===== src/rtl/tag_match_pipe.sv =====
// tag_match_pipe: two-stage N-way tag comparator for the L2 lookup path.
//
// Stage 1 registers one request (tag, stored way tags, way valid bits).
// Stage 2 compares the captured tag against every valid way and registers
// hit, lowest matching way index and a multi-hit flag. Both stages use a
// valid/ready handshake with full backpressure. Saturating hit/miss counters
// count completed responses.
//
// Ports:
//   clk, rst_n        clock (rising edge), asynchronous active-low reset
//   req_valid/ready   request handshake
//   req_tag           address tag to look up
//   req_way_tags      stored tags, way i at [i*TAG_BITS +: TAG_BITS]
//   req_way_valid     per-way valid bits
//   resp_valid/ready  response handshake
//   resp_hit          at least one valid way matched
//   resp_way          lowest matching way (0 on miss)
//   resp_multi_hit    two or more valid ways matched
//   clr_counts        synchronous clear of both counters (wins over increment)
//   hit_count         saturating count of completed hit responses
//   miss_count        saturating count of completed miss responses
module tag_match_pipe #(
  parameter int unsigned TAG_BITS = 12,
  parameter int unsigned WAYS     = 4,
  parameter int unsigned CNT_BITS = 16,
  localparam int unsigned WAY_IDX = (WAYS > 1) ? $clog2(WAYS) : 1
) (
  input  logic                     clk,
  input  logic                     rst_n,
  input  logic                     req_valid,
  output logic                     req_ready,
  input  logic [TAG_BITS-1:0]      req_tag,
  input  logic [WAYS*TAG_BITS-1:0] req_way_tags,
  input  logic [WAYS-1:0]          req_way_valid,
  output logic                     resp_valid,
  input  logic                     resp_ready,
  output logic                     resp_hit,
  output logic [WAY_IDX-1:0]       resp_way,
  output logic                     resp_multi_hit,
  input  logic                     clr_counts,
  output logic [CNT_BITS-1:0]      hit_count,
  output logic [CNT_BITS-1:0]      miss_count
);

  // Stage 1 state
  logic                     s1_valid_q, s1_valid_d;
  logic [TAG_BITS-1:0]      s1_tag_q;
  logic [WAYS*TAG_BITS-1:0] s1_way_tags_q;
  logic [WAYS-1:0]          s1_way_valid_q;

  // Stage 2 state
  logic                     resp_valid_q, resp_valid_d;
  logic                     resp_hit_q, resp_hit_d;
  logic [WAY_IDX-1:0]       resp_way_q, resp_way_d;
  logic                     resp_multi_q, resp_multi_d;

  // Counters
  logic [CNT_BITS-1:0]      hit_cnt_q, hit_cnt_d;
  logic [CNT_BITS-1:0]      miss_cnt_q, miss_cnt_d;

  logic                     out_free;
  logic                     s1_adv;
  logic                     accept;
  logic                     resp_fire;

  // Output register can take a new result when empty or being drained.
  assign out_free  = !resp_valid_q || resp_ready;
  assign s1_adv    = s1_valid_q && out_free;
  assign req_ready = !s1_valid_q || out_free;
  assign accept    = req_valid && req_ready;
  assign resp_fire = resp_valid_q && resp_ready;

  // Stage 1 occupancy: a new accept refills the slot even as it advances.
  always_comb begin
    s1_valid_d = s1_valid_q;
    if (accept) begin
      s1_valid_d = 1'b1;
    end else if (s1_adv) begin
      s1_valid_d = 1'b0;
    end
  end

  always_ff @(posedge clk or negedge rst_n) begin
    if (!rst_n) begin
      s1_valid_q     <= 1'b0;
      s1_tag_q       <= '0;
      s1_way_tags_q  <= '0;
      s1_way_valid_q <= '0;
    end else begin
      s1_valid_q <= s1_valid_d;
      if (accept) begin
        s1_tag_q       <= req_tag;
        s1_way_tags_q  <= req_way_tags;
        s1_way_valid_q <= req_way_valid;
      end
    end
  end

  // Stage 2 compare: scanning upward, the first match sets the index and any
  // later match marks a multi-hit. With WAYS=1 neither the index nor the
  // multi-hit flag can ever leave 0.
  always_comb begin
    logic               found;
    logic               multi;
    logic [WAY_IDX-1:0] idx;
    found = 1'b0;
    multi = 1'b0;
    idx   = '0;
    for (int unsigned i = 0; i < WAYS; i++) begin
      if (s1_way_valid_q[i] && (s1_way_tags_q[i*TAG_BITS +: TAG_BITS] == s1_tag_q)) begin
        if (found) begin
          multi = 1'b1;
        end else begin
          found = 1'b1;
          idx   = WAY_IDX'(i);
        end
      end
    end

    resp_valid_d = resp_valid_q;
    resp_hit_d   = resp_hit_q;
    resp_way_d   = resp_way_q;
    resp_multi_d = resp_multi_q;
    if (s1_adv) begin
      resp_valid_d = 1'b1;
      resp_hit_d   = found;
      resp_way_d   = idx;
      resp_multi_d = multi;
    end else if (resp_ready) begin
      resp_valid_d = 1'b0;
    end
  end

  always_ff @(posedge clk or negedge rst_n) begin
    if (!rst_n) begin
      resp_valid_q <= 1'b0;
      resp_hit_q   <= 1'b0;
      resp_way_q   <= '0;
      resp_multi_q <= 1'b0;
    end else begin
      resp_valid_q <= resp_valid_d;
      resp_hit_q   <= resp_hit_d;
      resp_way_q   <= resp_way_d;
      resp_multi_q <= resp_multi_d;
    end
  end

  // Statistics: clear wins over a same-cycle increment; counts stick at max.
  always_comb begin
    hit_cnt_d  = hit_cnt_q;
    miss_cnt_d = miss_cnt_q;
    if (clr_counts) begin
      hit_cnt_d  = '0;
      miss_cnt_d = '0;
    end else if (resp_fire) begin
      if (resp_hit_q) begin
        if (hit_cnt_q != '1) begin
          hit_cnt_d = hit_cnt_q + CNT_BITS'(1);
        end
      end else begin
        if (miss_cnt_q != '1) begin
          miss_cnt_d = miss_cnt_q + CNT_BITS'(1);
        end
      end
    end
  end

  always_ff @(posedge clk or negedge rst_n) begin
    if (!rst_n) begin
      hit_cnt_q  <= '0;
      miss_cnt_q <= '0;
    end else begin
      hit_cnt_q  <= hit_cnt_d;
      miss_cnt_q <= miss_cnt_d;
    end
  end

  assign resp_valid     = resp_valid_q;
  assign resp_hit       = resp_hit_q;
  assign resp_way       = resp_way_q;
  assign resp_multi_hit = resp_multi_q;
  assign hit_count      = hit_cnt_q;
  assign miss_count     = miss_cnt_q;

endmodule


===== config.mk =====
export PLATFORM = ihp-sg13g2
export DESIGN_NAME = tag_match_pipe
export DESIGN_NICKNAME = d
export VERILOG_FILES = /design/src/rtl/tag_match_pipe.sv
export SDC_FILE = /design/constraint.sdc
export NUM_CORES = 1
export LEC_CHECK = 0
export ABC_CLOCK_PERIOD_IN_PS = 1400
export BUFFER_PORTS_ARGS = -buffer_cell sg13g2_buf_1
export CORE_MARGIN = 20
export CORE_UTILIZATION = 50
export DETAILED_ROUTE_END_ITERATION = 8
export PLACE_DENSITY = 0.8
export SYNTH_ARGS = -nofsm -noshare
export SYNTH_HDL_FRONTEND = slang
export SYNTH_SLANG_ARGS = --single-unit

===== constraint.sdc =====
create_clock -name clk -period 1.4 [get_ports clk]
set_clock_uncertainty 0.15 [all_clocks]
set_input_delay 0.28 -clock clk [delete_from_list [all_inputs] [get_ports clk]]
set_output_delay 0.28 -clock clk [all_outputs]
set_load 0.05 [all_outputs]

==> impl_metrics.json, run 1 <==
{
  "status": "finished with violations",
  "violations": "max-fanout violations",
  "min_period_over_period": 0.961,
  "taps": 0,
  "p_clk_frac": 0.231,
  "antenna_found_initial": 0,
  "r2r_slack_ns": 0.05,
  "wl_per_cell_microns": 28.6,
  "die_h_microns": 173,
  "slew_viol_final": 0,
  "syn_inst": 412,
  "io_buffers": 106,
  "layout-drive-gt1-share": 0.130,
  "wl_metal2_mm": 10.7,
  "n_fill_cell": 710,
  "syn_area_per_cell_sq_um": 21.4,
  "worstSetupEndpoint": "hit_count[12]$_DFFE_PN0P_",
  "slew_headroom": 0.887,
  "tritoncts": "done",
  "p_leak_nw": 427,
  "routed_wl_mm": 19.0,
  "crit_family": "simple AND/OR/NAND/NOR gates",
  "clk_pin_slew_worst_paths_ns": 0.04,
  "die_area_sq_mm": 0.0299,
  "crit_path_top_delay_cell": "dfrbpq_2",
  "htreeDepth": 4,
  "drtPass1Iterations": 4,
  "diodes": 0,
  "fmax_ghz": 0.743,
  "max_cap_violations": 0,
  "post-route-min-period_ns": 1.35,
  "dp_hpwl_mm": 13.3,
  "cp_common_cell": "nand4_1",
  "vias_per_cell": 5.77,
  "drt_iter0_drc": 185,
  "p_int_w": 0.00569,
  "grtUsageTotal": 0.0848,
  "layout_common_cells": "buf_1 (156), dfrbpq_1 (79), dlygate4sd3_1 (65)",
  "synth-seq-area-share": 0.566,
  "instances_no_fill": 664,
  "worstSetupStartpoint": "hit_count[0]$_DFFE_PN0P_",
  "syn_nets": 481,
  "worst-path-max-fanout": 4,
  "worstPathArrival_ns": 1.41,
  "required_ns": 1.46,
  "dr_wl_metal3_mm": 7.82,
  "p_seq_frac": 0.641,
  "hold_slack_ns": 0.0586,
  "yosysWarnings": 1,
  "r2r_end": "hit_count[12]$_DFFE_PN0P_",
  "hold_path_class": "input pin to flop",
  "grt_pass1_wl_mm": 28.6,
  "drv_fanout": 1,
  "final_core_util": 0.696,
  "wl_metal4_microns": 409,
  "die_w_microns": 173,
  "grt_overflow": 0,
  "power_density_mw_per_mm2": 584,
  "path_cells": "and4_2, nand4_1, buf_2, nor3_2, nand4_1, xor2_1, nor2_2",
  "hold_violations": 0,
  "insertion_delay_ns": 0.34,
  "place.gp.congestion": 0.566,
  "grt_pass1_vias": 3909,
  "antenna_left": 0,
  "switchingPower_w": 0.00124,
  "worstSetupPathDepth": 7,
  "power.share.combinational": 0.129,
  "grt_max_degree": 17,
  "ir_drop_mv": 8.45,
  "crit_type": "flop to flop",
  "synth-seq-cells": 102,
  "vias": 3829,
  "cts_root_buffer": "buf_4",
  "rsz0062_at_grt": "true",
  "synthesis.area_sq_mm": 0.00883,
  "core_sq_mm": 0.0170,
  "finalSetupTns_ns": 0,
  "synth.distinct_cells": 31,
  "route.detailed.drc": 0,
  "slowest_delay_ns": 0.20,
  "critPathLaunchType": "flop",
  "r2r-start": "hit_count[0]$_DFFE_PN0P_",
  "final_common_cell": "buf_1",
  "dpl.cell_count": 563,
  "power_w": 0.00692,
  "cts_buffers": 17,
  "r2r_cells": 7,
  "initial_core_util": 0.519,
  "switching_share": 0.178,
  "io_pins": 107,
  "setup_viol": 0,
  "syn2layout_area_growth_pct": 34.1,
  "cts.path.max_buffers": 2,
  "cp-end-kind": "flop",
  "nets": 725,
  "numClockSinks": 102,
  "tightestPinTransition_ns": 0.283,
  "critical_path_buf_inv_count": 1,
  "num_rows": 34
}
metal layers:
layer,track usage,vias up,share of wire
Metal2,0.227,1777,0.57
Metal4,0.00329,2,0.022
Metal1,-,1977,-
Metal3,0.122,73,0.41
Metal5,0,-,0.00032
worst min path at each step:
stage / start / to / cells past startpoint
detailed placement: s1_valid_q$_DFFE_PN0P_ / resp_valid$_DFFE_PN0P_ / 1
global placement: s1_valid_q$_DFFE_PN0P_ / resp_valid$_DFFE_PN0P_ / 1
floorplan: s1_valid_q$_DFFE_PN0P_ / resp_valid$_DFFE_PN0P_ / 1
global route: clr_counts / miss_count[9]$_DFFE_PN0P_ / 2
CTS: req_tag[10] / s1_tag_q[10]$_DFFE_PN0P_ / 2
finish: clr_counts / miss_count[15]$_DFFE_PN0P_ / 2
power by group through the flow:
stage	clock network (W)	logic, W	registers [W]
floorplan	0	0.000547	0.00438
global placement	0	0.000728	0.00445
detailed placement	0	0.000751	0.00446
CTS	0.00163	0.000864	0.00442
global route	0.00174	0.000954	0.00446
finish	0.00160	0.000889	0.00443
timing repair:
action,CTS,global route
endpoints found under the hold margin,64,1
hold buffers,64,1
setup endpoints to repair,4,16
setup buffers,1,8
pin swaps,0,13
resized for setup,5,15
metrics by stage:
step	instance area, sq um	setup slack, ns
final	11800	0.0539
after global routing	11800	-0.0101
after CTS	11700	0.0107
after detailed placement	10200	-0.0990
after global placement	10200	-0.0249
after floorplan	8960	-0.0633
final cells by class:
class | instances | area (sq um) | area share
clock inverter | 10 | 54.4 | 0.00460
timing repair buffer | 250 | 2720 | 0.230
clock buffer | 17 | 392 | 0.0331
multi-input combinational | 274 | 3580 | 0.302
inverter | 11 | 59.9 | 0.00506
sequential | 102 | 5040 | 0.425
sequential cells by signal (all words and copies together), names as in the netlist:
register,cells
resp_way,2
resp_valid,1
resp_multi_hit,1
hit_count,16
s1_way_valid_q,4
s1_way_tags_q,48
resp_hit,1
miss_count,16
s1_tag_q,12
s1_valid_q,1
kinds of logic (layout without fill, tap and decap cells):
| logic type | after synthesis | after routing | synth area share |
|---|---|---|---|
| AO/OA/AOI/OAI | 14 | 14 | 0.0164 |
| XOR/XNOR | 74 | 74 | 0.122 |
| AND/OR/NAND/NOR | 122 | 122 | 0.133 |
| buffers and inverters | 36 | 288 | 0.0314 |
| multiplexers | 64 | 64 | 0.131 |
| flip-flops | 102 | 102 | 0.566 |
synthesized netlist by cell type (all sizes together):
cell | n | area [sq um]
nand2b | 4 | 36.3
nand4 | 14 | 152
nand3 | 16 | 145
and4 | 2 | 30.8
o21ai | 5 | 45.4
nor2 | 37 | 272
dfrbpq | 102 | 5000
and2 | 1 | 9.07
mux2 | 64 | 1160
buf | 25 | 218
nor2b | 2 | 18.1
or3 | 1 | 12.7
nand3b | 2 | 25.4
nand2 | 17 | 123
inv | 11 | 59.9
nor4 | 7 | 142
or4 | 1 | 14.5
nor3 | 11 | 114
a21o | 2 | 25.4
xnor2 | 58 | 842
xor2 | 16 | 232
a21oi | 7 | 74.4
or2 | 2 | 20.0
and3 | 5 | 63.5
No activity file was read; power rests on OpenSTA's default activity.
==> run 2: changes to the inputs <==
--- a/config.mk
+++ b/config.mk
@@ -10,6 +10,7 @@
 export CORE_MARGIN = 20
 export CORE_UTILIZATION = 50
 export DETAILED_ROUTE_END_ITERATION = 8
+export MAX_ROUTING_LAYER = Metal4
 export PLACE_DENSITY = 0.8
 export SYNTH_ARGS = -nofsm -noshare
 export SYNTH_HDL_FRONTEND = slang
==> run 2 against run 1 <==
Final cell count rose by 0.15%. Non-clock buffer count grew 1. Cell area stayed put. Worst hold slack better by 0.0010 ns. Sequential cell count did not move. The run still ends with max-fanout violations unresolved. Largest cell class unchanged. Core utilization did not move. Via count down 0.24%. Sequential power barely moved. Critical path depth decreased by 1. Register-to-register slack hardly changed. Combinational power barely moved. Fmax down 0.40%.
==> impl_metrics.json, run 2 (synthesis results as in run 1) <==
{
  "status": "finished with violations",
  "violations": "max-fanout violations",
  "cts_root_buffer": "buf_4",
  "place.gp.congestion": 0.706,
  "cts_buffers": 17,
  "post-route-min-period_ns": 1.35,
  "ir_drop_mv": 14.9,
  "hold_depth": 2,
  "wl_per_cell_microns": 28.5,
  "die_area_sq_mm": 0.0299,
  "clk_pin_slew_worst_paths_ns": 0.04,
  "insertion_delay_ns": 0.34,
  "final_core_util": 0.696,
  "finalSetupTns_ns": 0,
  "required_ns": 1.46,
  "hold_path_class": "input pin to flop",
  "grt_max_degree": 17,
  "final_common_cell": "buf_1",
  "max_cap_violations": 0,
  "vias": 3820,
  "io_pins": 107,
  "min_period_over_period": 0.965,
  "crit_type": "flop to flop",
  "slew_headroom": 0.884,
  "grt_pass1_vias": 3933,
  "grt_overflow": 0,
  "worst-path-max-fanout": 5,
  "tritoncts": "done",
  "setup_viol": 0,
  "critPathLaunchType": "flop",
  "tightestPinTransition_ns": 0.291,
  "dp_hpwl_mm": 13.3,
  "drv_fanout": 1,
  "htreeDepth": 4,
  "worstPathArrival_ns": 1.41,
  "taps": 0,
  "drtPass1Iterations": 4,
  "grtUsageTotal": 0.118,
  "diodes": 0,
  "numClockSinks": 102,
  "n_fill_cell": 712,
  "p_leak_nw": 427,
  "antenna_left": 0,
  "vias_per_cell": 5.74,
  "cts.path.max_buffers": 2,
  "routed_wl_mm": 18.9,
  "fmax_ghz": 0.740,
  "rsz0062_at_grt": "true",
  "die_w_microns": 173,
  "power_density_mw_per_mm2": 585,
  "drt_iter0_drc": 181,
  "initial_core_util": 0.519,
  "grt_pass1_wl_mm": 28.7,
  "layout_common_cells": "buf_1 (154), dfrbpq_1 (81), dlygate4sd3_1 (65)",
  "largest_reg_flops": 48,
  "core_sq_mm": 0.0170,
  "die_h_microns": 173,
  "cp-end-kind": "flop",
  "antenna_found_initial": 0,
  "dpl_worst_slack_ns": -0.0990,
  "num_rows": 34,
  "io_buffers": 106,
  "route.detailed.drc": 0,
  "syn2layout_area_growth_pct": 34.1,
  "hold_violations": 0,
  "fin_ws_ns": 0.0485,
  "r2r_cells": 6,
  "layout-drive-gt1-share": 0.128,
  "nets": 726,
  "slew_viol_final": 0,
  "largest_register": "s1_way_tags_q"
}
[run 2: cell types whose count changed in the layout (fill, tap and decap cells not counted), sizes merged]
cell / previous run / this run
buf: 202 / 203
[run 2: cell type report]
cell class	count	area (sq um)	area share
multi-input cells	274	3570	0.302
repair buffers	251	2730	0.231
flip-flops and latches	102	5030	0.425
inverters	11	59.9	0.00506
clock inverters	10	54.4	0.00460
clock buffers	17	392	0.0331
[run 2: what timing repair did]
item,in CTS,in global routing
setup endpoints to repair,4,16
setup buffers,1,9
gates resized for setup,5,13
endpoints found under the hold margin,64,1
hold buffers,64,1
pin swaps,0,13
[run 2: worst paths after layout]
kind	from	endpoint	slack [ns]
setup / recovery	s1_tag_q[9]$_DFFE_PN0P_	resp_multi_hit$_DFFE_PN0P_	0.05
hold / removal	clr_counts	miss_count[15]$_DFFE_PN0P_	0.06
setup reg to reg	s1_tag_q[9]$_DFFE_PN0P_	resp_multi_hit$_DFFE_PN0P_	0.05
hold reg to reg	resp_multi_hit$_DFFE_PN0P_	resp_multi_hit$_DFFE_PN0P_	0.14
max in group asynchronous	rst_n	resp_way[0]$_DFFE_PN0P_	0.56
min in group asynchronous	rst_n	s1_way_tags_q[46]$_DFFE_PN0P_	0.21
[run 2: stage by stage]
step | cells | cell area [sq um] | total power (W) | hold WS, ns
2_1_floorplan | 412 | 8960 | 0.00493 | 0.124
3_3_place_gp | 563 | 10200 | 0.00518 | 0.137
3_5_place_dp | 563 | 10200 | 0.00521 | 0.144
4_1_cts | 655 | 11700 | 0.00692 | 0.00426
5_1_grt | 665 | 11800 | 0.00715 | 0.0540
6_report | 665 | 11800 | 0.00692 | 0.0596
[run 2: where the power goes]
part	internal [W]	switching [W]	total [W]
sequential	0.00425	0.000179	0.00443
combinational	0.000550	0.000338	0.000888
clock	0.000884	0.000722	0.00161
[run 2: metal layers]
metal | wire (microns) | up-vias | global-route usage
Metal4 | 554 | 0 | 0.00329
Metal5 | 0 | - | -
Metal3 | 7820 | 74 | 0.122
Metal2 | 10600 | 1769 | 0.227
Metal1 | - | 1977 | -
[run 2: critical path, stage by stage (launching register included)]
cell and delay [ns]:
dfrbpq_2 0.24, xnor2_1 0.11, nand4_1 0.17, nor4_2 0.22, or2_1 0.16, a21oi_1 0.07
o21ai_1 0.09
==> run 3: changes to the inputs <==
--- a/config.mk
+++ b/config.mk
@@ -7,11 +7,12 @@
 export LEC_CHECK = 0
 export ABC_CLOCK_PERIOD_IN_PS = 1400
 export BUFFER_PORTS_ARGS = -buffer_cell sg13g2_buf_1
+export CORE_ASPECT_RATIO = 0.75
 export CORE_MARGIN = 20
-export CORE_UTILIZATION = 50
+export CORE_UTILIZATION = 30
 export DETAILED_ROUTE_END_ITERATION = 8
 export MAX_ROUTING_LAYER = Metal4
-export PLACE_DENSITY = 0.8
+export PLACE_DENSITY = 0.53
 export SYNTH_ARGS = -nofsm -noshare
 export SYNTH_HDL_FRONTEND = slang
 export SYNTH_SLANG_ARGS = --single-unit
==> run 3 against run 2 <==
The flow still finishes with violations (max-fanout violations). Register-to-register slack worse by 0.03 ns. Cell area up 5.0%. First-iteration DRC count down 14%. Largest cell class unchanged. Highest routed layer unchanged.
==> impl_metrics.json, run 3 (synthesis results as in run 1) <==
{
  "vias": 3660,
  "power.share.combinational": 0.121,
  "p_clk_frac": 0.333,
  "layout_common_cells": "buf_1 (167), dfrbpq_1 (83), mux2_1 (64)",
  "r2r_cells": 7,
  "violations": "max-fanout violations",
  "antenna_left": 0,
  "slew_headroom": 0.871,
  "nets": 736,
  "r2r_slack_ns": 0.02,
  "htreeDepth": 4,
  "wl_metal4_microns": 164,
  "die_w_microns": 238,
  "post-route-min-period_ns": 1.38,
  "crit_path_top_delay_cell": "nor4_2",
  "grtUsageTotal": 0.0801,
  "hold_path_class": "input pin to flop",
  "tritoncts": "done",
  "power_density_mw_per_mm2": 649,
  "grt_overflow": 0,
  "p_int_w": 0.00664,
  "critical_path_buf_inv_count": 1,
  "dr_wl_metal3_mm": 8.68,
  "hold_end": "s1_way_tags_q[19]$_DFFE_PN0P_",
  "grt_pass1_vias": 4019,
  "wl_metal2_mm": 10.6,
  "tightestPinTransition_ns": 0.324,
  "route.detailed.drc": 0,
  "hold_violations": 0,
  "drt_iter0_drc": 156,
  "drv_fanout": 1,
  "r2r_end": "resp_multi_hit$_DFFE_PN0P_",
  "min_period_over_period": 0.984,
  "io_pins": 107,
  "initial_core_util": 0.311,
  "antenna_found_initial": 0,
  "switching_share": 0.177,
  "cts_root_buffer": "buf_8",
  "die_area_sq_mm": 0.0449,
  "worst-path-max-fanout": 3,
  "final_common_cell": "buf_1",
  "vias_per_cell": 5.38,
  "clk_pin_slew_worst_paths_ns": 0.03,
  "fin_area_sq_mm": 0.0124,
  "core_sq_mm": 0.0284,
  "slowest_delay_ns": 0.22,
  "worstPathArrival_ns": 1.39,
  "fmax_ghz": 0.726,
  "hold_depth": 2,
  "max_cap_violations": 0,
  "num_rows": 38,
  "status": "finished with violations",
  "min_from": "req_way_tags[19]",
  "dp_hpwl_mm": 15.2,
  "setup_viol": 0,
  "p_leak_nw": 1100,
  "final_core_util": 0.438,
  "placed_cell_area_sq_mm": 0.0105,
  "slew_viol_final": 0,
  "taps": 0,
  "cts_buffers": 17,
  "cts.path.max_buffers": 2,
  "grt_max_degree": 17,
  "diodes": 0,
  "required_ns": 1.42,
  "rsz0062_at_grt": "true",
  "cp-end-kind": "flop",
  "largest_reg_flops": 48,
  "largest_register": "s1_way_tags_q",
  "crit_type": "flop to flop",
  "numClockSinks": 102,
  "io_buffers": 106,
  "drtPass1Iterations": 4,
  "wl_per_cell_microns": 28.6,
  "insertion_delay_ns": 0.31,
  "path_cells": "buf_8, xnor2_1, nand4_1, nor4_2, a21o_1, a21oi_1, o21ai_1",
  "place.gp.congestion": 0.638,
  "layout-drive-gt1-share": 0.138,
  "crit_family": "simple AND/OR/NAND/NOR gates",
  "syn2layout_area_growth_pct": 40.7,
  "grt_pass1_wl_mm": 29.2,
  "switchingPower_w": 0.00143,
  "p_seq_frac": 0.546,
  "routed_wl_mm": 19.4,
  "die_h_microns": 189,
  "critPathLaunchType": "flop",
  "ir_drop_mv": 7.59,
  "r2r-start": "s1_tag_q[10]$_DFFE_PN0P_"
}
[run 3: metal layers]
layer / global-route usage / part of all wire / vias up
Metal5: - / 0 / -
Metal4: 0 / 0.0084 / 0
Metal3: 0.0964 / 0.45 / 34
Metal2: 0.139 / 0.54 / 1620
Metal1: - / - / 2006
[run 3: how the worst max path moves through the flow]
stage | from | to | slack (ns) | depth (start not counted)
after floorplan | resp_valid$_DFFE_PN0P_ | s1_tag_q[0]$_DFFE_PN0P_ | -0.06 | 5
after global routing | s1_tag_q[10]$_DFFE_PN0P_ | resp_multi_hit$_DFFE_PN0P_ | -0.14 | 7
after CTS | s1_tag_q[0]$_DFFE_PN0P_ | resp_multi_hit$_DFFE_PN0P_ | 0.0006 | 8
after global placement | resp_ready | hit_count[12]$_DFFE_PN0P_ | -0.07 | 8
after detailed placement | resp_ready | hit_count[12]$_DFFE_PN0P_ | -0.08 | 8
final | s1_tag_q[10]$_DFFE_PN0P_ | resp_multi_hit$_DFFE_PN0P_ | 0.02 | 7
[run 3: area by class of cell]
cell class / instances / area (sq um)
clock buffer: 22 / 786
multi-input combinational: 274 / 3570
inverter: 11 / 59.9
fill: 1647 / 16000
timing repair buffer: 261 / 2930
clock inverter: 10 / 54.4
sequential: 102 / 5030
[run 3: stage by stage]
stage / TNS (ns) / worst slack (ns) / total power, W / hold WS, ns / instances
after CTS: 0 / 0.000573 / 0.00810 / 0.0000736 / 640
after detailed placement: -0.230 / -0.0795 / 0.00531 / 0.138 / 582
after global placement: -0.149 / -0.0700 / 0.00530 / 0.132 / 582
after global routing: -0.459 / -0.141 / 0.00838 / 0.00488 / 680
after floorplan: -3.79 / -0.0633 / 0.00493 / 0.124 / 412
final: 0 / 0.0223 / 0.00807 / 0.0234 / 680
[run 3: timing repair]
item / in CTS / in global routing
endpoints found under the setup margin: 5 / 23
setup buffers: 1 / 10
endpoints found under the hold margin: 25 / 31
pin swaps: 8 / 27
hold buffers: 25 / 31
resized for setup: 8 / 8
[run 3: power by group through the flow]
stage	Combinational, W	Sequential (W)	Clock, W
2_1_floorplan	0.000547	0.00438	0
3_3_place_gp	0.000878	0.00443	0
3_5_place_dp	0.000881	0.00443	0
4_1_cts	0.000931	0.00441	0.00276
5_1_grt	0.00107	0.00443	0.00288
6_report	0.000980	0.00440	0.00269
